This design was run with a modified .lib file in place of the original IHP SG13G2 PDK's. Gate delays, capacitances and power were changed (see the excerpt below), so these are not the results of the original IHP SG13G2. The PDK's .lef, .gds and wire RC files are unchanged.

## src/rtl/rgbw_pwm_engine.sv

```systemverilog
// Four-channel phase-staggered PWM; duties are committed from a shadow only at the period wrap.
// Latency: outputs register 1 clk after cnt/active change; no backpressure, load is a fire-and-forget strobe.
module rgbw_pwm_engine #(
    parameter int WIDTH      = 8,
    parameter int PHASE_STEP = 64
) (
    input  logic             clk,
    input  logic             reset,
    input  logic             clk_half,
    input  logic             enable,
    input  logic [WIDTH-1:0] duty0,
    input  logic [WIDTH-1:0] duty1,
    input  logic [WIDTH-1:0] duty2,
    input  logic [WIDTH-1:0] duty3,
    input  logic             load,
    output logic             load_pending,
    output logic             load_ack,
    output logic             period_start,
    output logic             d0,
    output logic             d1,
    output logic             d2,
    output logic             d3
);
    localparam int               PERIOD   = (1 << WIDTH) - 1;
    localparam logic [WIDTH:0]   PERIOD_W = (WIDTH+1)'(PERIOD);
    localparam logic [WIDTH-1:0] CNT_LAST = WIDTH'(PERIOD - 1);

    function automatic logic [WIDTH:0] phase_off(input int k);
        return (WIDTH+1)'((k * PHASE_STEP) % PERIOD);
    endfunction

    logic [WIDTH-1:0] r_cnt;
    logic [WIDTH-1:0] r_shadow [4];
    logic [WIDTH-1:0] r_active [4];
    logic             r_pending;
    logic             r_ack;
    logic             r_pstart;
    logic [3:0]       r_d;

    logic [WIDTH-1:0] w_duty [4];
    logic [WIDTH:0]   w_sum  [4];
    logic [WIDTH:0]   w_ph   [4];
    logic [3:0]       w_hit;
    logic             w_tick;
    logic             w_wrap;
    logic             w_commit;

    assign w_duty[0] = duty0;
    assign w_duty[1] = duty1;
    assign w_duty[2] = duty2;
    assign w_duty[3] = duty3;

    assign w_tick   = clk_half & enable;
    assign w_wrap   = w_tick & (r_cnt == CNT_LAST);
    // A disabled engine commits immediately so the first enabled period runs fresh duties.
    assign w_commit = r_pending & (w_wrap | ~enable);

    // Phase sum is one bit wider so the modulo fold never loses a carry.
    always_comb begin
        for (int k = 0; k < 4; k++) begin
            w_sum[k] = {1'b0, r_cnt} + phase_off(k);
            w_ph[k]  = (w_sum[k] >= PERIOD_W) ? (w_sum[k] - PERIOD_W) : w_sum[k];
            w_hit[k] = (w_ph[k] < {1'b0, r_active[k]});
        end
    end

    always_ff @(posedge clk) begin
        if (reset) begin
            r_cnt     <= '0;
            r_pending <= 1'b0;
            r_ack     <= 1'b0;
            r_pstart  <= 1'b0;
            r_d       <= '0;
            for (int k = 0; k < 4; k++) begin
                r_shadow[k] <= '0;
                r_active[k] <= '0;
            end
        end else begin
            if (!enable) begin
                r_cnt <= '0;
            end else if (w_tick) begin
                r_cnt <= w_wrap ? '0 : r_cnt + WIDTH'(1);
            end

            r_pstart <= w_wrap;
            r_ack    <= w_commit;

            // A load coinciding with a commit keeps pending set: the old shadow is what commits.
            if (load) begin
                r_pending <= 1'b1;
            end else if (w_commit) begin
                r_pending <= 1'b0;
            end

            for (int k = 0; k < 4; k++) begin
                if (w_commit) r_active[k] <= r_shadow[k];
                if (load)     r_shadow[k] <= w_duty[k];
            end

            r_d <= {4{enable}} & w_hit;
        end
    end

    assign load_pending = r_pending;
    assign load_ack     = r_ack;
    assign period_start = r_pstart;
    assign d0           = r_d[0];
    assign d1           = r_d[1];
    assign d2           = r_d[2];
    assign d3           = r_d[3];
endmodule

```

## config.mk

```make
export PLATFORM = ihp-sg13g2
export DESIGN_NAME = rgbw_pwm_engine
export DESIGN_NICKNAME = d
export VERILOG_FILES = /design/src/rtl/rgbw_pwm_engine.sv
export SDC_FILE = /design/constraint.sdc
export NUM_CORES = 1
export LEC_CHECK = 0
export BUFFER_PORTS_ARGS = -buffer_cell sg13g2_buf_2
export CAP_MARGIN = 20
export CORE_MARGIN = 17
export CORE_UTILIZATION = 35
export DETAILED_ROUTE_END_ITERATION = 8
export GPL_TIMING_DRIVEN = 0
export LIB_FILES = /design/modified/sg13g2_stdcell_typ_1p20V_25C.lib
export PLACE_DENSITY = 0.48
export SYNTH_ARGS = -nofsm -noshare
export SYNTH_HDL_FRONTEND = slang
export SYNTH_SLANG_ARGS = --single-unit
```

## constraint.sdc

```tcl
create_clock -name clk -period 2 [get_ports clk]
set_clock_uncertainty 0.1 [all_clocks]
set_input_delay 0.2 -clock clk [delete_from_list [all_inputs] [get_ports clk]]
set_output_delay 0.2 -clock clk [all_outputs]
set_load 0.005 [all_outputs]
```

## ihp-sg13g2_excerpts/config.mk

```make
# Excerpt of ihp-sg13g2/config.mk
# The design's config.mk overrides what is set with ?=.
export DONT_USE_CELLS += \
sg13g2_lgcp_1 \
sg13g2_sighold \
sg13g2_slgcp_1 \
sg13g2_dfrbp_2
export CORE_MARGIN ?= 17.5
export PLACE_DENSITY ?= 0.65
export MIN_ROUTING_LAYER    ?= Metal2
export MAX_ROUTING_LAYER    ?= Metal5
```

## ihp-sg13g2_excerpts/tech.lef

```lef
# Excerpt of ihp-sg13g2/lef/sg13g2_tech.lef
LAYER Metal2
  TYPE ROUTING ;
  DIRECTION VERTICAL ;
  PITCH 0.48 ;
  WIDTH 0.20 ;
END Metal2
LAYER Metal3
  TYPE ROUTING ;
  DIRECTION HORIZONTAL ;
  PITCH 0.42 ;
  WIDTH 0.20 ;
END Metal3
LAYER Metal4
  TYPE ROUTING ;
  DIRECTION VERTICAL ;
  PITCH 0.48 ;
  WIDTH 0.20 ;
END Metal4
LAYER Metal5
  TYPE ROUTING ;
  DIRECTION HORIZONTAL ;
  PITCH 0.42 ;
  WIDTH 0.20 ;
END Metal5
# Excerpt of ihp-sg13g2/lef/sg13g2_stdcell.lef
SITE CoreSite
  CLASS CORE ;
  SIZE 0.48 BY 3.78 ;
END CoreSite
```

## ihp-sg13g2_excerpts/setRC.tcl

```tcl
# Excerpt of ihp-sg13g2/setRC.tcl
# kohm/um and pF/um, for estimates until the routed wires are extracted.
set_layer_rc -layer Metal2 -resistance 2.53519E-03 -capacitance 1.69121E-04
set_layer_rc -layer Metal3 -resistance 1.54329E-03 -capacitance 1.82832E-04
set_layer_rc -layer Metal4 -resistance 6.31424E-04 -capacitance 1.66454E-04
set_layer_rc -layer Metal5 -resistance 6.84051E-04 -capacitance 8.57431E-05
set_wire_rc -signal -resistance 2.07259E-03 -capacitance 1.73072E-04
set_wire_rc -clock -resistance 2.48603E-03 -capacitance 1.44812E-04
```

## ihp-sg13g2_excerpts/modified/cells.lib

```liberty
/* modified .lib (not the original values) */
/* Excerpt of the modified library that the flow read. It holds, for a selection of cell families,
   the type with the most total area after synthesis (run 1). Some cells of the worst setup path
   after synthesis (run 1) are included. Delay tables are given for some arcs of that path, cut to
   the rows and columns near its slews and loads. Where several tables fit an arc's edges, the
   slowest sets its delay; tables that set no delay on this path are left out. Further tables are
   examples, with their first few index points only. Everything else is left out. */
/* /design/modified/sg13g2_stdcell_typ_1p20V_25C.lib (modified) */
library (sg13g2_stdcell_typ_1p20V_25C) {
  delay_model : table_lookup;
  capacitive_load_unit (1,pf);
  leakage_power_unit : "1pW";
  time_unit : "1ns";
  voltage_unit : "1V";
  nom_voltage : 1.2;
  power_lut_template (POWER_7x7ds1) {
    variable_1 : input_transition_time;
    variable_2 : total_output_net_capacitance;
  }
  lu_table_template (TIMING_DELAY_7x7ds1) {
    variable_1 : input_net_transition;
    variable_2 : total_output_net_capacitance;
  }
  power_lut_template (passive_POWER_7x1ds1) {
    variable_1 : input_transition_time;
  }
  cell (sg13g2_a21oi_1) {
    area : 9.072;
    cell_leakage_power : 119.056;
    pin (Y) {
      direction : "output";
      function : "!((A1*A2)+B1)";
      internal_power () {
        related_pin : "B1";
        rise_power (POWER_7x7ds1) {
          index_1 ("0.0186, 0.0966");
          index_2 ("0.001, 0.0234, 0.039");
          values ( \
            "0.00187406, 0.00224798, 0.00221348", \
            "0.00182439, 0.00204001, 0.00208015" \
          );
        }
      }
    }
    pin (A1) {
      direction : "input";
      capacitance : 0.00259197;
      rise_capacitance : 0.00256789;
      fall_capacitance : 0.00261605;
    }
    pin (A2) {
      direction : "input";
      capacitance : 0.00262256;
      rise_capacitance : 0.00266241;
      fall_capacitance : 0.00258272;
    }
    pin (B1) {
      direction : "input";
      capacitance : 0.00247533;
      rise_capacitance : 0.00253597;
      fall_capacitance : 0.0024147;
    }
  }
  cell (sg13g2_a22oi_1) {
    area : 10.8486;
    pin (Y) {
      direction : "output";
      function : "!((A1*A2)+(B1*B2))";
      timing () {
        related_pin : "A2";
        timing_sense : negative_unate;
        timing_type : combinational;
        when : "(A1 * B1)";
        cell_fall (TIMING_DELAY_7x7ds1) {
          index_1 ("0.0186, 0.0966");
          index_2 ("0.001, 0.0234, 0.039");
          values ( \
            "0.0338676, 0.100346, 0.145289", \
            "0.0549998, 0.126479, 0.171703" \
          );
        }
      }
    }
    pin (A1) {
      direction : "input";
      capacitance : 0.0026691;
      rise_capacitance : 0.00264929;
      fall_capacitance : 0.00268892;
    }
    pin (A2) {
      direction : "input";
      capacitance : 0.00266229;
      rise_capacitance : 0.00270647;
      fall_capacitance : 0.00261812;
    }
    pin (B1) {
      direction : "input";
      capacitance : 0.00261257;
      rise_capacitance : 0.00273054;
      fall_capacitance : 0.0024946;
    }
    pin (B2) {
      direction : "input";
      capacitance : 0.00259324;
      rise_capacitance : 0.00264776;
      fall_capacitance : 0.00253872;
    }
  }
  cell (sg13g2_and2_1) {
    area : 9.072;
    cell_leakage_power : 194.03;
    pin (X) {
      direction : "output";
      function : "(A*B)";
    }
    pin (A) {
      direction : "input";
      capacitance : 0.00287309;
      rise_capacitance : 0.00287514;
      fall_capacitance : 0.00287104;
    }
    pin (B) {
      direction : "input";
      capacitance : 0.00286582;
      rise_capacitance : 0.00292613;
      fall_capacitance : 0.0028055;
    }
  }
  cell (sg13g2_and4_1) {
    area : 14.5152;
    pin (X) {
      direction : "output";
      function : "(A*B*C*D)";
      timing () {
        related_pin : "D";
        timing_sense : positive_unate;
        timing_type : combinational;
        cell_rise (TIMING_DELAY_7x7ds1) {
          index_1 ("0.0186, 0.0966");
          index_2 ("0.001, 0.0234");
          values ( \
            "0.141066, 0.22474", \
            "0.169295, 0.253356" \
          );
        }
      }
    }
    pin (A) {
      direction : "input";
      capacitance : 0.00267784;
      rise_capacitance : 0.00266273;
      fall_capacitance : 0.00269295;
    }
    pin (B) {
      direction : "input";
      capacitance : 0.00282024;
      rise_capacitance : 0.00285919;
      fall_capacitance : 0.00278128;
    }
    pin (C) {
      direction : "input";
      capacitance : 0.00281504;
      rise_capacitance : 0.00286452;
      fall_capacitance : 0.00276557;
    }
    pin (D) {
      direction : "input";
      capacitance : 0.00282404;
      rise_capacitance : 0.00288418;
      fall_capacitance : 0.00276389;
    }
  }
  cell (sg13g2_buf_1) {
    area : 7.2576;
    cell_leakage_power : 79.4282;
    pin (X) {
      direction : "output";
      function : "A";
    }
    pin (A) {
      direction : "input";
      capacitance : 0.00237656;
      rise_capacitance : 0.00240737;
      fall_capacitance : 0.00234575;
    }
  }
  cell (sg13g2_buf_4) {
    area : 14.5152;
    pin (X) {
      direction : "output";
      function : "A";
      timing () {
        related_pin : "A";
        timing_sense : positive_unate;
        timing_type : combinational;
        cell_rise (TIMING_DELAY_7x7ds1) {
          index_1 ("0.0186, 0.0966");
          index_2 ("0.001, 0.0936, 0.156");
          values ( \
            "0.0680282, 0.140613, 0.182874", \
            "0.10806, 0.18178, 0.223821" \
          );
        }
      }
    }
    pin (A) {
      direction : "input";
      capacitance : 0.00388726;
      rise_capacitance : 0.00405216;
      fall_capacitance : 0.00372237;
    }
  }
  cell (sg13g2_buf_8) {
    area : 23.5872;
    pin (X) {
      direction : "output";
      function : "A";
      timing () {
        related_pin : "A";
        timing_sense : positive_unate;
        timing_type : combinational;
        cell_rise (TIMING_DELAY_7x7ds1) {
          index_1 ("0.0186, 0.0966");
          index_2 ("0.001, 0.1872, 0.312");
          values ( \
            "0.0536356, 0.123563, 0.165675", \
            "0.0899314, 0.160987, 0.202956" \
          );
        }
      }
    }
    pin (A) {
      direction : "input";
      capacitance : 0.00899407;
      rise_capacitance : 0.00914429;
      fall_capacitance : 0.00884386;
    }
  }
  cell (sg13g2_dfrbpq_1) {
    area : 48.9888;
    cell_leakage_power : 546.252;
    pin (Q) {
      direction : "output";
      function : "IQ";
      timing () {
        related_pin : "CLK";
        timing_sense : non_unate;
        timing_type : rising_edge;
        cell_rise (TIMING_DELAY_7x7ds1) {
          index_1 ("0.0186, 0.0966");
          index_2 ("0.001, 0.0234");
          values ( \
            "0.148496, 0.210478", \
            "0.184189, 0.246717" \
          );
        }
      }
    }
    pin (CLK) {
      direction : "input";
      capacitance : 0.00249271;
      rise_capacitance : 0.00267242;
      fall_capacitance : 0.00228306;
      internal_power () {
        rise_power (passive_POWER_7x1ds1) {
          index_1 ("0.0186, 0.0966, 0.174");
          values ( \
            "0.0104945, 0.0101275, 0.0101526" \
          );
        }
      }
    }
    pin (D) {
      direction : "input";
      capacitance : 0.00127766;
      rise_capacitance : 0.00126858;
      fall_capacitance : 0.00128675;
    }
    pin (RESET_B) {
      direction : "input";
      capacitance : 0.00457799;
      rise_capacitance : 0.00458693;
      fall_capacitance : 0.00457054;
    }
    ff (IQ,IQN) {
      clear : "RESET_B'";
      clocked_on : "CLK";
      next_state : "D";
    }
  }
  cell (sg13g2_inv_1) {
    area : 5.4432;
    cell_leakage_power : 65.5233;
    pin (Y) {
      direction : "output";
      function : "!(A)";
      timing () {
        related_pin : "A";
        timing_sense : negative_unate;
        timing_type : combinational;
        cell_rise (TIMING_DELAY_7x7ds1) {
          index_1 ("0.0186, 0.0966");
          index_2 ("0.001, 0.0234");
          values ( \
            "0.0178913, 0.0738603", \
            "0.0346551, 0.11082" \
          );
        }
      }
    }
    pin (A) {
      direction : "input";
      capacitance : 0.00255203;
      rise_capacitance : 0.00259809;
      fall_capacitance : 0.00250598;
    }
  }
  cell (sg13g2_mux2_1) {
    area : 18.144;
    cell_leakage_power : 214.315;
    pin (X) {
      direction : "output";
      function : "(!S*A0)+(S*A1)";
      timing () {
        related_pin : "S";
        timing_sense : negative_unate;
        timing_type : combinational;
        when : "(A0 * !A1)";
        cell_rise (TIMING_DELAY_7x7ds1) {
          index_1 ("0.0186, 0.0966");
          index_2 ("0.001, 0.0234, 0.039");
          values ( \
            "0.0924496, 0.147843, 0.18279", \
            "0.11909, 0.174567, 0.209525" \
          );
        }
      }
    }
    pin (A0) {
      direction : "input";
      capacitance : 0.00222444;
      rise_capacitance : 0.00225841;
      fall_capacitance : 0.00219046;
    }
    pin (A1) {
      direction : "input";
      capacitance : 0.00230769;
      rise_capacitance : 0.00234152;
      fall_capacitance : 0.00227386;
    }
    pin (S) {
      direction : "input";
      capacitance : 0.00404025;
      rise_capacitance : 0.00407727;
      fall_capacitance : 0.00400322;
    }
  }
  cell (sg13g2_nand2_1) {
    area : 7.2576;
    cell_leakage_power : 60.9342;
    pin (Y) {
      direction : "output";
      function : "!(A*B)";
      timing () {
        related_pin : "A";
        timing_sense : negative_unate;
        timing_type : combinational;
        cell_rise (TIMING_DELAY_7x7ds1) {
          index_1 ("0.0186, 0.0966");
          index_2 ("0.001, 0.0234, 0.039");
          values ( \
            "0.016357, 0.0625394, 0.0936691", \
            "0.031468, 0.0932494, 0.12549" \
          );
        }
      }
      internal_power () {
        related_pin : "B";
        rise_power (POWER_7x7ds1) {
          index_1 ("0.0186, 0.0966");
          index_2 ("0.001, 0.0234");
          values ( \
            "0.00109335, 0.00117604", \
            "0.00100784, 0.00109974" \
          );
        }
      }
    }
    pin (A) {
      direction : "input";
      capacitance : 0.0034054;
      rise_capacitance : 0.00345462;
      fall_capacitance : 0.00335618;
    }
    pin (B) {
      direction : "input";
      capacitance : 0.00351418;
      rise_capacitance : 0.00365332;
      fall_capacitance : 0.00337504;
    }
  }
  cell (sg13g2_nor2_1) {
    area : 7.2576;
    cell_leakage_power : 104.484;
    pin (Y) {
      direction : "output";
      function : "!(A+B)";
      timing () {
        related_pin : "A";
        timing_sense : negative_unate;
        timing_type : combinational;
        cell_rise (TIMING_DELAY_7x7ds1) {
          index_1 ("0.0186, 0.0966, 0.174");
          index_2 ("0.001, 0.0234, 0.039");
          values ( \
            "0.0541128, 0.223063, 0.338878", \
            "0.0846377, 0.263212, 0.379416", \
            "0.101224, 0.298243, 0.41593" \
          );
        }
      }
    }
    pin (A) {
      direction : "input";
      capacitance : 0.00240214;
      rise_capacitance : 0.00237962;
      fall_capacitance : 0.00242465;
    }
    pin (B) {
      direction : "input";
      capacitance : 0.00230606;
      rise_capacitance : 0.00236429;
      fall_capacitance : 0.00224782;
    }
  }
  cell (sg13g2_o21ai_1) {
    area : 9.072;
    cell_leakage_power : 88.648;
    pin (Y) {
      direction : "output";
      function : "!((A1+A2)*B1)";
      timing () {
        related_pin : "A1";
        timing_sense : negative_unate;
        timing_type : combinational;
        cell_rise (TIMING_DELAY_7x7ds1) {
          index_1 ("0.0186, 0.0966");
          index_2 ("0.001, 0.0234");
          values ( \
            "0.0675099, 0.225863", \
            "0.0963018, 0.258592" \
          );
        }
      }
    }
    pin (A1) {
      direction : "input";
      capacitance : 0.0028321;
      rise_capacitance : 0.00290991;
      fall_capacitance : 0.00275429;
    }
    pin (A2) {
      direction : "input";
      capacitance : 0.0028061;
      rise_capacitance : 0.00296313;
      fall_capacitance : 0.00264907;
    }
    pin (B1) {
      direction : "input";
      capacitance : 0.00269609;
      rise_capacitance : 0.00277168;
      fall_capacitance : 0.0026205;
    }
  }
  cell (sg13g2_or2_1) {
    area : 9.072;
    cell_leakage_power : 98.8097;
    pin (X) {
      direction : "output";
      function : "(A+B)";
    }
    pin (A) {
      direction : "input";
      capacitance : 0.00246875;
      rise_capacitance : 0.0024593;
      fall_capacitance : 0.00247819;
    }
    pin (B) {
      direction : "input";
      capacitance : 0.00229712;
      rise_capacitance : 0.00234896;
      fall_capacitance : 0.00224527;
    }
  }
  cell (sg13g2_or4_1) {
    area : 14.5152;
    pin (X) {
      direction : "output";
      function : "(A+B+C+D)";
      timing () {
        related_pin : "C";
        timing_sense : positive_unate;
        timing_type : combinational;
        cell_fall (TIMING_DELAY_7x7ds1) {
          index_1 ("0.0186, 0.0966");
          index_2 ("0.001, 0.0234, 0.039");
          values ( \
            "0.197823, 0.300924, 0.35066", \
            "0.228319, 0.33218, 0.381714" \
          );
        }
      }
    }
    pin (A) {
      direction : "input";
      capacitance : 0.00258785;
      rise_capacitance : 0.00260102;
      fall_capacitance : 0.00257468;
    }
    pin (B) {
      direction : "input";
      capacitance : 0.00249715;
      rise_capacitance : 0.00253225;
      fall_capacitance : 0.00246206;
    }
    pin (C) {
      direction : "input";
      capacitance : 0.00246439;
      rise_capacitance : 0.00251537;
      fall_capacitance : 0.00241342;
    }
    pin (D) {
      direction : "input";
      capacitance : 0.00238229;
      rise_capacitance : 0.00248657;
      fall_capacitance : 0.00227801;
    }
  }
  cell (sg13g2_tiehi) {
    area : 7.2576;
    cell_leakage_power : 80.7119;
    pin (L_HI) {
      direction : "output";
      function : "1";
    }
  }
  cell (sg13g2_xnor2_1) {
    area : 14.5152;
    cell_leakage_power : 175.29;
    pin (Y) {
      direction : "output";
      function : "!(A^B)";
      timing () {
        related_pin : "A";
        timing_sense : non_unate;
        timing_type : combinational;
        cell_rise (TIMING_DELAY_7x7ds1) {
          index_1 ("0.0186, 0.0966");
          index_2 ("0.001, 0.0234, 0.039");
          values ( \
            "0.0402531, 0.137947, 0.204497", \
            "0.060634, 0.161751, 0.22857" \
          );
        }
      }
    }
    pin (A) {
      direction : "input";
      capacitance : 0.00528448;
      rise_capacitance : 0.00531568;
      fall_capacitance : 0.00525328;
    }
    pin (B) {
      direction : "input";
      capacitance : 0.00478301;
      rise_capacitance : 0.00480303;
      fall_capacitance : 0.00476299;
    }
  }
}
```

(results with the modified .lib)
## The excerpt's cells in the synthesized netlist (run 1)

Instances and area:

| library cell | number | total area (um^2) |
|---|---|---|
| dfrbpq_1 | 79 | 3870.1 |
| nand2_1 | 116 | 841.9 |
| a21oi_1 | 89 | 807.4 |
| o21ai_1 | 38 | 344.7 |
| nor2_1 | 31 | 225.0 |
| buf_1 | 27 | 196.0 |
| buf_8 | 7 | 165.1 |
| a22oi_1 | 14 | 151.9 |
| and2_1 | 12 | 108.9 |
| inv_1 | 17 | 92.5 |
| buf_4 | 5 | 72.6 |
| or2_1 | 5 | 45.4 |
| and4_1 | 3 | 43.5 |
| or4_1 | 3 | 43.5 |
| mux2_1 | 1 | 18.1 |
| xnor2_1 | 1 | 14.5 |
| tiehi | 1 | 7.3 |
| other types (15) | 141 | 1487.8 |
| total | 590 | 8536.2 |

## Slew, load and delay along the worst setup path after synthesis (run 1)

OpenSTA, ideal clock, no wires.

- Path type: register to register
- Clock arrival at the launching flip-flop: 0.0000 ns

Arc by arc:

| library cell | timing arc | edge in and out | slew at the input (ns) | fanout | load capacitance (pF) | cell delay (ns) | arrival at the output (ns) |
|---|---|---|---|---|---|---|---|
| dfrbpq_1 | CLK -> Q | rise -> rise | 0.0000 | 1 | 0.0091 | 0.1625 | 0.1625 |
| buf_8 | A -> X | rise -> rise | 0.0460 | 7 | 0.0219 | 0.0743 | 0.2367 |
| and4_1 | D -> X | rise -> rise | 0.0246 | 1 | 0.0040 | 0.1547 | 0.3914 |
| buf_4 | A -> X | rise -> rise | 0.0436 | 9 | 0.0264 | 0.1008 | 0.4922 |
| a22oi_1 | A2 -> Y | rise -> fall | 0.0423 | 4 | 0.0124 | 0.0749 | 0.5671 |
| mux2_1 | S -> X | fall -> rise | 0.0738 | 1 | 0.0025 | 0.1151 | 0.6822 |
| a21oi_1 | B1 -> Y | rise -> fall | 0.0246 | 1 | 0.0024 | 0.0191 | 0.7014 |
| or4_1 | C -> X | fall -> fall | 0.0297 | 1 | 0.0025 | 0.2092 | 0.9105 |
| a221oi_1 | B1 -> Y | fall -> rise | 0.0483 | 1 | 0.0013 | 0.0756 | 0.9861 |

- Arrival time: 0.9861 ns
- Data required time: 1.7776 ns
- Slack: 0.7914 ns

(results with the modified .lib)
==> results of run 1 <==
-- power by group --
group / internal [W] / switching (W)
Combinational: 0.0000755 / 0.000111
Sequential: 0.00209 / 0.0000213
Clock: 0.000790 / 0.000507
Total: 0.00295 / 0.000640
-- repair_timing --
action,4_1_cts,5_1_grt
hold buffers,34,0
setup endpoints to repair,0,2
gates resized for setup,0,1
endpoints found under the hold margin,32,0
-- cell usage after synthesis (2+ instances only) --
cell / number
nand4_1: 12
buf_4: 5
nor3_1: 13
nand2b_1: 43
a22oi_1: 14
nor4_2: 3
nand3_1: 11
a21oi_1: 89
buf_2: 14
and3_1: 5
buf_8: 7
or4_1: 3
a21o_1: 8
nor4_1: 4
inv_1: 17
a221oi_1: 14
or3_1: 2
and2_1: 12
and4_1: 3
nor2_1: 31
o21ai_1: 38
nor2b_1: 8
nand2_1: 116
nand3b_1: 2
or2_1: 5
dfrbpq_1: 79
buf_1: 27
-- path summary, 6_finish.rpt --
kind | from | end | depth (start not counted)
setup reg to reg | r_cnt[1]$_SDFFE_PP0P_ | r_d[1]$_SDFF_PP0_ | 12
hold reg to reg | r_shadow[0][12]$_SDFFCE_PN0P_ | r_active[1][4]$_SDFFCE_PN0P_ | 2
hold / removal | load | r_shadow[0][13]$_SDFFCE_PN0P_ | 3
setup / recovery | r_cnt[1]$_SDFFE_PP0P_ | r_d[1]$_SDFF_PP0_ | 12
-- layer usage --
metal,vias up,routed length [um]
Metal4,3,1160
Metal5,-,14
Metal3,128,8880
Metal1,2430,-
Metal2,2090,9920
-- layout make-up --
cell class	instances	area [um^2]	area share
Buffer	53	561	0.0507
Clock buffer	17	749	0.0677
Clock inverter	1	5.44	0.000492
Inverter	17	92.5	0.00836
Multi-Input combinational cell	440	4010	0.362
Sequential cell	79	3870	0.350
Tie cell	79	573	0.0518
Timing Repair Buffer	114	1210	0.109
-- critical path, stage by stage, from the launching register on --
cell and delay (ps):
dfrbpq_1 180, buf_8 70, buf_2 130, and4_1 180, buf_4 90, buf_1 160, buf_2 130, buf_1 170
nand3_1 120, nor3_1 140, o21ai_1 90, a21oi_1 60, a21oi_1 40
-- metrics by stage --
stage | setup WS [ps] | hold WS (ps) | utilization
after floorplan | 791 | 138 | -
after global placement | 565 | 148 | 0.403
after detailed placement | 131 | 147 | 0.415
after CTS | 117 | 0.107 | 0.471
after global routing | 76.4 | 10.9 | 0.471
final | 215 | 9.91 | 0.471
-- logic make-up (layout without fill, tap and decap cells) --
kind of cell	Yosys count	after routing	share of synthesized area
simple gates	275	275	0.277
compound gates	163	163	0.188
flops	79	79	0.453
buf+inv	70	202	0.0765
other cells	1	79	0.000850
xor+xnor	1	1	0.00170
mux	1	1	0.00213
-- state kept, by name (all words and copies together), names as in the netlist --
| name | cells |
|---|---|
| load_pending | 1 |
| r_cnt | 8 |
| r_d | 4 |
| r_shadow | 32 |
| r_active | 32 |
| period_start | 1 |
| load_ack | 1 |
==> results.ini, run 1 <==
[finish]
final_cell_mix=116 x nand2_1, 89 x a21oi_1, 79 x dfrbpq_1, 79 x tiehi, 66 x buf_1
leading_cell_type_in_the_layout_fill_and_taps_excluded=nand2_1
post_route_cells_drive_above_1_share=0.111
antenna-diode-count=0
area.growth.synth_to_final_pct=29.6
post_route_cell_area_mm2=0.0111
nNetsFinal=838
layout_cells_excl_fill=800
filler_cell_count=1433

[timing]
number_of_max_fanout_violations_in_the_final_report=1
setup-violations-final=0
hold_violations=0
fin_tns_setup_ps=0
slew_headroom=0.876
final_max_slew_viol_count=0
rsz_0062_raised_after_global_routing=false
timing.final.crit_period_ps=1780
clock.fmax_ghz=0.560
worst_pin_slew_ps=311
min_period_over_period=0.892

[yosys]
synth_seq_cells=79
avgSynthCellArea_um2=14.5
dominant_cell_type_by_area_after_synthesis=dfrbpq_1
seq_area_frac_synth=0.453
post-synth-top-area-fraction=0.453
ys.flop_type=dfrbpq_1
mapped_cell_area_mm2=0.00854
synth.top_cells.by_area=dfrbpq_1 45%, nand2_1 9.9%, a21oi_1 9.5%
yosysWarningCount=1
synth.lib_cells_used.distinct=32
syn_inst=590

[worst_setup_path]
setup.worst_path.class=flip-flop to flip-flop
r2r_setup_slack_ps=220
cp-end-kind=flip-flop
worst-path-max-fanout=8
worst-endpoint-required_ps=2070
startpoint_type=flip-flop
worst_ep_arrival_time_ps=1860

[floorplan]
well_tap_count=0
io-pin-count=44
number_of_rows_in_the_core_area=40
die_area_mm2=0.0362
floorplan.die.height_um=190
initial_utilization=0.363
chip_width_um=190
core_area_mm2=0.0235

[placement]
placement.io_buffers=40
hpwl_dp_um=15900
gp_congestion=0.490
placedCellCount=748
placed_area_mm2=0.00976

[routing]
post_drt_via_cell_ratio=5.81
detailedRoute.firstIterationViolations=295
route.detailed.wl_per_inst_um=25.0
drc_viols=0
finalWirelength_um=20000
vias=4651
ant_nets=0
drt-pass1-iter-count=4

[worst_hold_path]
holdCritPathClass=primary input to flip-flop

[clock_tree]
clock-sinks=79
clk-insertion-delay-late_ps=290
clock_tree.buffer_depth=2
cts_htree_levels=4
post-cts-setup-buffer-count=0
tritoncts=done
numCtsBuffers=17
clockRootBuffer=buf_8
clkTransAtPathRegs_ps=30

[global_routing]
grt_pass1_wl_um=32200
metal3_layer_usage_reported_by_global_route=0.124
grt_start_max_net_pins=17
antenna_violations_before_repair=0
metal4_usage=0.00604
gr-usage-metal2=0.194
global_route.peak_usage_layer=Metal2
grt_pass1_vias=4955
grt.total_usage=0.0791
grt_overflow=0

[pwr]
power.leakage_nw=1090
powerDensity_mw_per_mm2=325
power.ir.vdd_worst_v=0.0251
total_power_w=0.00359

[run_status]
outcome=finished, violations left
violations=fanout limit

[run]
max_cap_violations=0

Note: power is estimated with default switching activity, not from simulation.
==> inputs of run 2 (changes only) <==
Settings changed: REMOVE_ABC_BUFFERS from default to 1.
(results with the modified .lib)
==> results.ini, run 2 (synthesis results as in run 1) <==
[timing]
number_of_max_fanout_violations_in_the_final_report=1  ; unchanged
setup-violations-final=0  ; unchanged
min_period_over_period=0.923  ; +0.0307
slew_headroom=0.798  ; -0.0774
timing.final.crit_period_ps=1850  ; +61.4 ps
final_max_slew_viol_count=0  ; unchanged
worst_pin_slew_ps=505  ; +194 ps
clock.fmax_ghz=0.542  ; -3.3%
postLayoutSetupSlackWorst_ps=154  ; -61.4 ps
hold_violations=0  ; unchanged
rsz_0062_raised_after_global_routing=false

[clock_tree]
clock-sinks=79  ; unchanged
clock_tree.buffer_depth=2  ; unchanged
clkTransAtPathRegs_ps=30  ; about the same
clockRootBuffer=buf_8
tritoncts=done
cts_htree_levels=4  ; unchanged
clk-insertion-delay-late_ps=290  ; about the same
numCtsBuffers=17  ; unchanged

[routing]
route.detailed.wl_per_inst_um=23.7  ; -5.3%
drc_viols=0  ; unchanged
post_drt_via_cell_ratio=5.69  ; -2.1%
ant_nets=0  ; unchanged
detailedRoute.firstIterationViolations=246  ; -17%
finalWirelength_um=18300  ; -8.2%
vias=4409  ; -5.2%
drt-pass1-iter-count=4  ; unchanged

[worst_hold_path]
holdCritPathClass=primary input to flip-flop

[global_routing]
grt_pass1_vias=4548  ; -8.2%
grt_pass1_wl_um=29300  ; -8.9%
grt.total_usage=0.0715  ; -0.00753
grt_start_max_net_pins=17  ; unchanged
grt_overflow=0  ; unchanged
antenna_violations_before_repair=0  ; unchanged

[placement]
hpwl_dp_um=14200  ; -10%
dp_slack_ps=-114  ; -245 ps
placement.io_buffers=43  ; +7.5%
placedCellCount=722  ; -3.5%
gp_congestion=0.469  ; -4.2%

[finish]
layout_top_registers=r_active x32, r_shadow x32, r_cnt x8
nNetsFinal=813  ; -3.0%
leading_cell_type_in_the_layout_fill_and_taps_excluded=nand2_1
post_route_cells_drive_above_1_share=0.0981  ; -0.0132
filler_cell_count=1473  ; +2.8%
final_cell_mix=116 x nand2_1, 89 x a21oi_1, 79 x dfrbpq_1, 79 x tiehi, 55 x buf_1
antenna-diode-count=0  ; unchanged
area.growth.synth_to_final_pct=25.7
register_area_mm2=0.00387  ; unchanged
layout_cells_excl_fill=775  ; -3.1%
multiInputGateArea_mm2=0.00401  ; unchanged

[floorplan]
io-pin-count=44  ; unchanged
chip_width_um=190  ; unchanged
die_area_mm2=0.0362  ; unchanged
initial_utilization=0.363  ; unchanged
number_of_rows_in_the_core_area=40  ; unchanged
floorplan.die.height_um=190  ; unchanged
well_tap_count=0  ; unchanged
core_area_mm2=0.0235  ; unchanged

[run_status]
outcome=finished, violations left
violations=fanout limit

[worst_setup_path]
cp-end-kind=flip-flop
worst_ep_arrival_time_ps=1910  ; +50 ps
startpoint_type=flip-flop
setup.worst_path.class=flip-flop to flip-flop
worst-endpoint-required_ps=2060  ; about the same
worst-path-max-fanout=8  ; unchanged

[pwr]
power.ir.vdd_worst_v=0.0348  ; +38%
power.leakage_nw=1110  ; +1.7%
powerDensity_mw_per_mm2=334  ; +2.9%

[run]
max_cap_violations=0  ; unchanged

[run 2: cell count changes in the layout (fill, tap and decap cells not counted), sizes merged]
cell and delta:
buf -24, dlygate4sd3 -1
[run 2: final cells by class]
cell class | count | area share
flip-flops and latches | 79 | 0.361
clock buffers | 17 | 0.0698
repair buffers | 142 | 0.134
inverters | 17 | 0.00862
tie cells | 79 | 0.0534
clock inverters | 1 | 0.000507
multi-input cells | 440 | 0.373
[run 2: through the flow]
stage / hold slack [ps] / total power [W] / TNS (ps) / util / instance area [um^2]
2_1_floorplan: 134 / 0.00219 / 0 / - / 8540
3_3_place_gp: 145 / 0.00225 / -15750 / 0.380 / 8930
3_5_place_dp: 147 / 0.00227 / -1640 / 0.400 / 9400
4_1_cts: 60.3 / 0.00362 / 0 / 0.455 / 10700
5_1_grt: 57.2 / 0.00371 / 0 / 0.456 / 10700
6_report: 78.0 / 0.00358 / 0 / 0.456 / 10700
[run 2: final timing paths]
kind / cells after the start / to / slack (ps) / start
setup / recovery: 10 / r_d[3]$_SDFF_PP0_ / 150 / r_cnt[2]$_SDFFE_PP0P_
hold / removal: 5 / r_d[1]$_SDFF_PP0_ / 80 / enable
setup reg to reg: 10 / r_d[3]$_SDFF_PP0_ / 150 / r_cnt[2]$_SDFFE_PP0P_
hold reg to reg: 2 / r_active[0][2]$_SDFFCE_PN0P_ / 150 / r_shadow[0][2]$_SDFFCE_PN0P_
[run 2: worst max-delay path, stage by stage (launching register included)]
cell and delay, ps:
dfrbpq_1 180, buf_1 160, buf_2 160, and4_1 170, buf_1 160, buf_2 160, a22oi_1 110, mux2_1 130
a21oi_1 20, or4_1 260, a221oi_1 120
[run 2: routing by layer]
metal	part of all wire	wire, um	vias to the layer above	global-route usage
Metal4	0.023	425	0	0.000247
Metal3	0.44	8030	76	0.114
Metal5	0	0	-	0
Metal2	0.54	9880	1952	0.179
Metal1	-	-	2381	-
[run 2: where the power goes]
part           total, W  internal [W]  switching [W]
clock network   0.00130      0.000791       0.000513
registers       0.00210       0.00209      0.0000187
logic          0.000176     0.0000695       0.000106
[run 2: repair_timing]
item | 4_1_cts | 5_1_grt
hold buffers | 33 | 0
endpoints found under the hold margin | 33 | 0
pin swaps | 0 | 1
setup endpoints to repair | 16 | 28
resized for setup | 3 | 9
setup buffers | 0 | 3
==> inputs of run 3 (changes only) <==
Settings changed: CELL_PAD_IN_SITES_DETAIL_PLACEMENT from default to 2, CELL_PAD_IN_SITES_GLOBAL_PLACEMENT from default to 2, PLACE_DENSITY 0.48 to 0.71.
(results with the modified .lib)
==> results.ini, run 3 (synthesis results as in run 1) <==
[run_status]
outcome=finished, violations left
violations=fanout limit

[worst_hold_path]
holdCritPathClass=primary input to flip-flop
holdPathEnd=r_cnt[3]$_SDFFE_PP0P_
min_from=enable
min_delay_path_depth=3  ; -2

[routing]
drc_viols=0  ; unchanged
finalWirelength_um=21000  ; +15%
drt-pass1-iter-count=4  ; unchanged
post_drt_via_cell_ratio=5.83  ; +2.4%
route.detailed.wl_per_inst_um=27.1  ; +14%
vias=4527  ; +2.7%
detailedRoute.firstIterationViolations=221  ; -10%
ant_nets=0  ; unchanged

[placement]
gp_congestion=0.471  ; +0.45%
hpwl_dp_um=16300  ; +14%
placedCellCount=722  ; unchanged
placement.io_buffers=43  ; unchanged
dp_slack_ps=-189  ; -75.0 ps
placed_area_mm2=0.00940  ; unchanged

[worst_setup_path]
worst-path-max-fanout=8  ; unchanged
crit_path_top_delay_cell=nor4_2
cp_cell_sequence=buf_1 > buf_1 > nand3_1 > nor4_2 > nand2b_1 > and2_1 > buf_2 > buf_2 > nand2_1 > a21oi_1
startpoint_type=flip-flop
crit-reg2reg-capture=r_active[0][1]$_SDFFCE_PN0P_
cp-end-kind=flip-flop
setup.worst_path.class=flip-flop to flip-flop
worstReg2RegStart=r_cnt[4]$_SDFFE_PP0P_
setup.worst_path.start=r_cnt[4]$_SDFFE_PP0P_
worst-endpoint-required_ps=2070  ; about the same
worst_ep_arrival_time_ps=1920  ; about the same
r2r_setup_slack_ps=150  ; about the same
worst_path_largest_cell_delay_ps=230  ; -30 ps
r2r_cells=10  ; unchanged

[clock_tree]
cts_htree_levels=4  ; unchanged
numCtsBuffers=17  ; unchanged
tritoncts=done
clk-insertion-delay-late_ps=290  ; about the same
clkTransAtPathRegs_ps=30  ; about the same
clock-sinks=79  ; unchanged
clock_tree.buffer_depth=2  ; unchanged
clockRootBuffer=buf_8

[finish]
post_route_cells_drive_above_1_share=0.0914  ; -0.00669
final_cell_mix=116 x nand2_1, 89 x a21oi_1, 79 x dfrbpq_1, 79 x tiehi, 63 x buf_1
nNetsFinal=815  ; +0.25%
post_route_cell_area_mm2=0.0107  ; about the same
area.growth.synth_to_final_pct=25.7  ; about the same
antenna-diode-count=0  ; unchanged
layout_cells_excl_fill=777  ; +0.26%
layout_top_registers=r_active x32, r_shadow x32, r_cnt x8
leading_cell_type_in_the_layout_fill_and_taps_excluded=nand2_1

[floorplan]
well_tap_count=0  ; unchanged
initial_utilization=0.363  ; unchanged
floorplan.die.height_um=190  ; unchanged
chip_width_um=190  ; unchanged
number_of_rows_in_the_core_area=40  ; unchanged
core_area_mm2=0.0235  ; unchanged
io-pin-count=44  ; unchanged
die_area_mm2=0.0362  ; unchanged

[timing]
worst_pin_slew_ps=360  ; -146 ps
slew_headroom=0.857  ; +0.0581
final_max_slew_viol_count=0  ; unchanged
timing.final.crit_period_ps=1850  ; +2.01 ps
rsz_0062_raised_after_global_routing=false
setup-violations-final=0  ; unchanged
fin_tns_setup_ps=0  ; unchanged
clock.fmax_ghz=0.541  ; -0.11%
holdWs_ps=42.1  ; -35.8 ps
postLayoutSetupSlackWorst_ps=152  ; -2.01 ps
number_of_max_fanout_violations_in_the_final_report=1  ; unchanged
min_period_over_period=0.924  ; +0.00101
hold_violations=0  ; unchanged

[global_routing]
grt_overflow=0  ; unchanged
grt_pass1_vias=4886  ; +7.4%
grt.total_usage=0.0807  ; +0.00915
grt_pass1_wl_um=33400  ; +14%
antenna_violations_before_repair=0  ; unchanged
grt_start_max_net_pins=17  ; unchanged

[pwr]
power.leakage_nw=1090  ; -1.4%
power.ir.vdd_worst_v=0.0132  ; -62%
powerDensity_mw_per_mm2=336  ; +0.50%

[run]
max_cap_violations=0  ; unchanged

-- run 3: cell count changes in the layout (fill, tap and decap cells not counted) --
cell | previous run | this run
nor2b_1 | 8 | 7
nor2b_2 | 0 | 1
buf_1 | 55 | 63
buf_4 | 1 | 0
buf_2 | 53 | 48
-- run 3: per-stage QoR --
stage                util  total power, W
floorplan               -         0.00219
global placement    0.380         0.00225
detailed placement  0.400         0.00228
CTS                 0.455         0.00364
global route        0.456         0.00373
finish              0.456         0.00360
-- run 3: worst max path at each step --
stage	endpoint	slack, ps
4_1_cts	r_active[0][1]$_SDFFCE_PN0P_	60
5_1_grt	r_active[3][7]$_SDFFCE_PN0P_	8
6_report	r_active[0][1]$_SDFFCE_PN0P_	150
3_3_place_gp	r_active[3][2]$_SDFFCE_PN0P_	-530
2_1_floorplan	r_active[0][0]$_SDFFCE_PN0P_	240
3_5_place_dp	r_d[2]$_SDFF_PP0_	-190
-- run 3: cell type report --
cell class	count	area (um^2)
Clock inverter	1	5.44
Clock buffer	17	749
Tie cell	79	573
Multi-Input combinational cell	440	4010
Inverter	17	92.5
Fill cell	1584	12800
Timing Repair Buffer	144	1430
Sequential cell	79	3870
-- run 3: where the power goes --
group,internal (W),switching (W),total [W]
Combinational,0.0000696,0.000113,0.000182
Sequential,0.00209,0.0000190,0.00210
Clock,0.000791,0.000525,0.00132
Total,0.00295,0.000656,0.00360
-- run 3: critical path: cells and delay by family (launching register included) --
family	cells	cell delay (ps)
compound gates	1	50
buf+inv	4	680
simple gates	5	730
flops	1	160
-- run 3: what timing repair did --
item	4_1_cts	5_1_grt
endpoints found under the setup margin	16	18
setup buffers	1	3
pin swaps	1	1
hold buffers	33	0
endpoints found under the hold margin	33	0
gates resized for setup	1	4
-- run 3: metal layers --
metal,routed length (um),GRT usage,vias to the layer above
Metal1,-,-,2384
Metal2,12100,0.214,2077
Metal3,8610,0.119,66
Metal4,346,0,0
Metal5,0,0,-
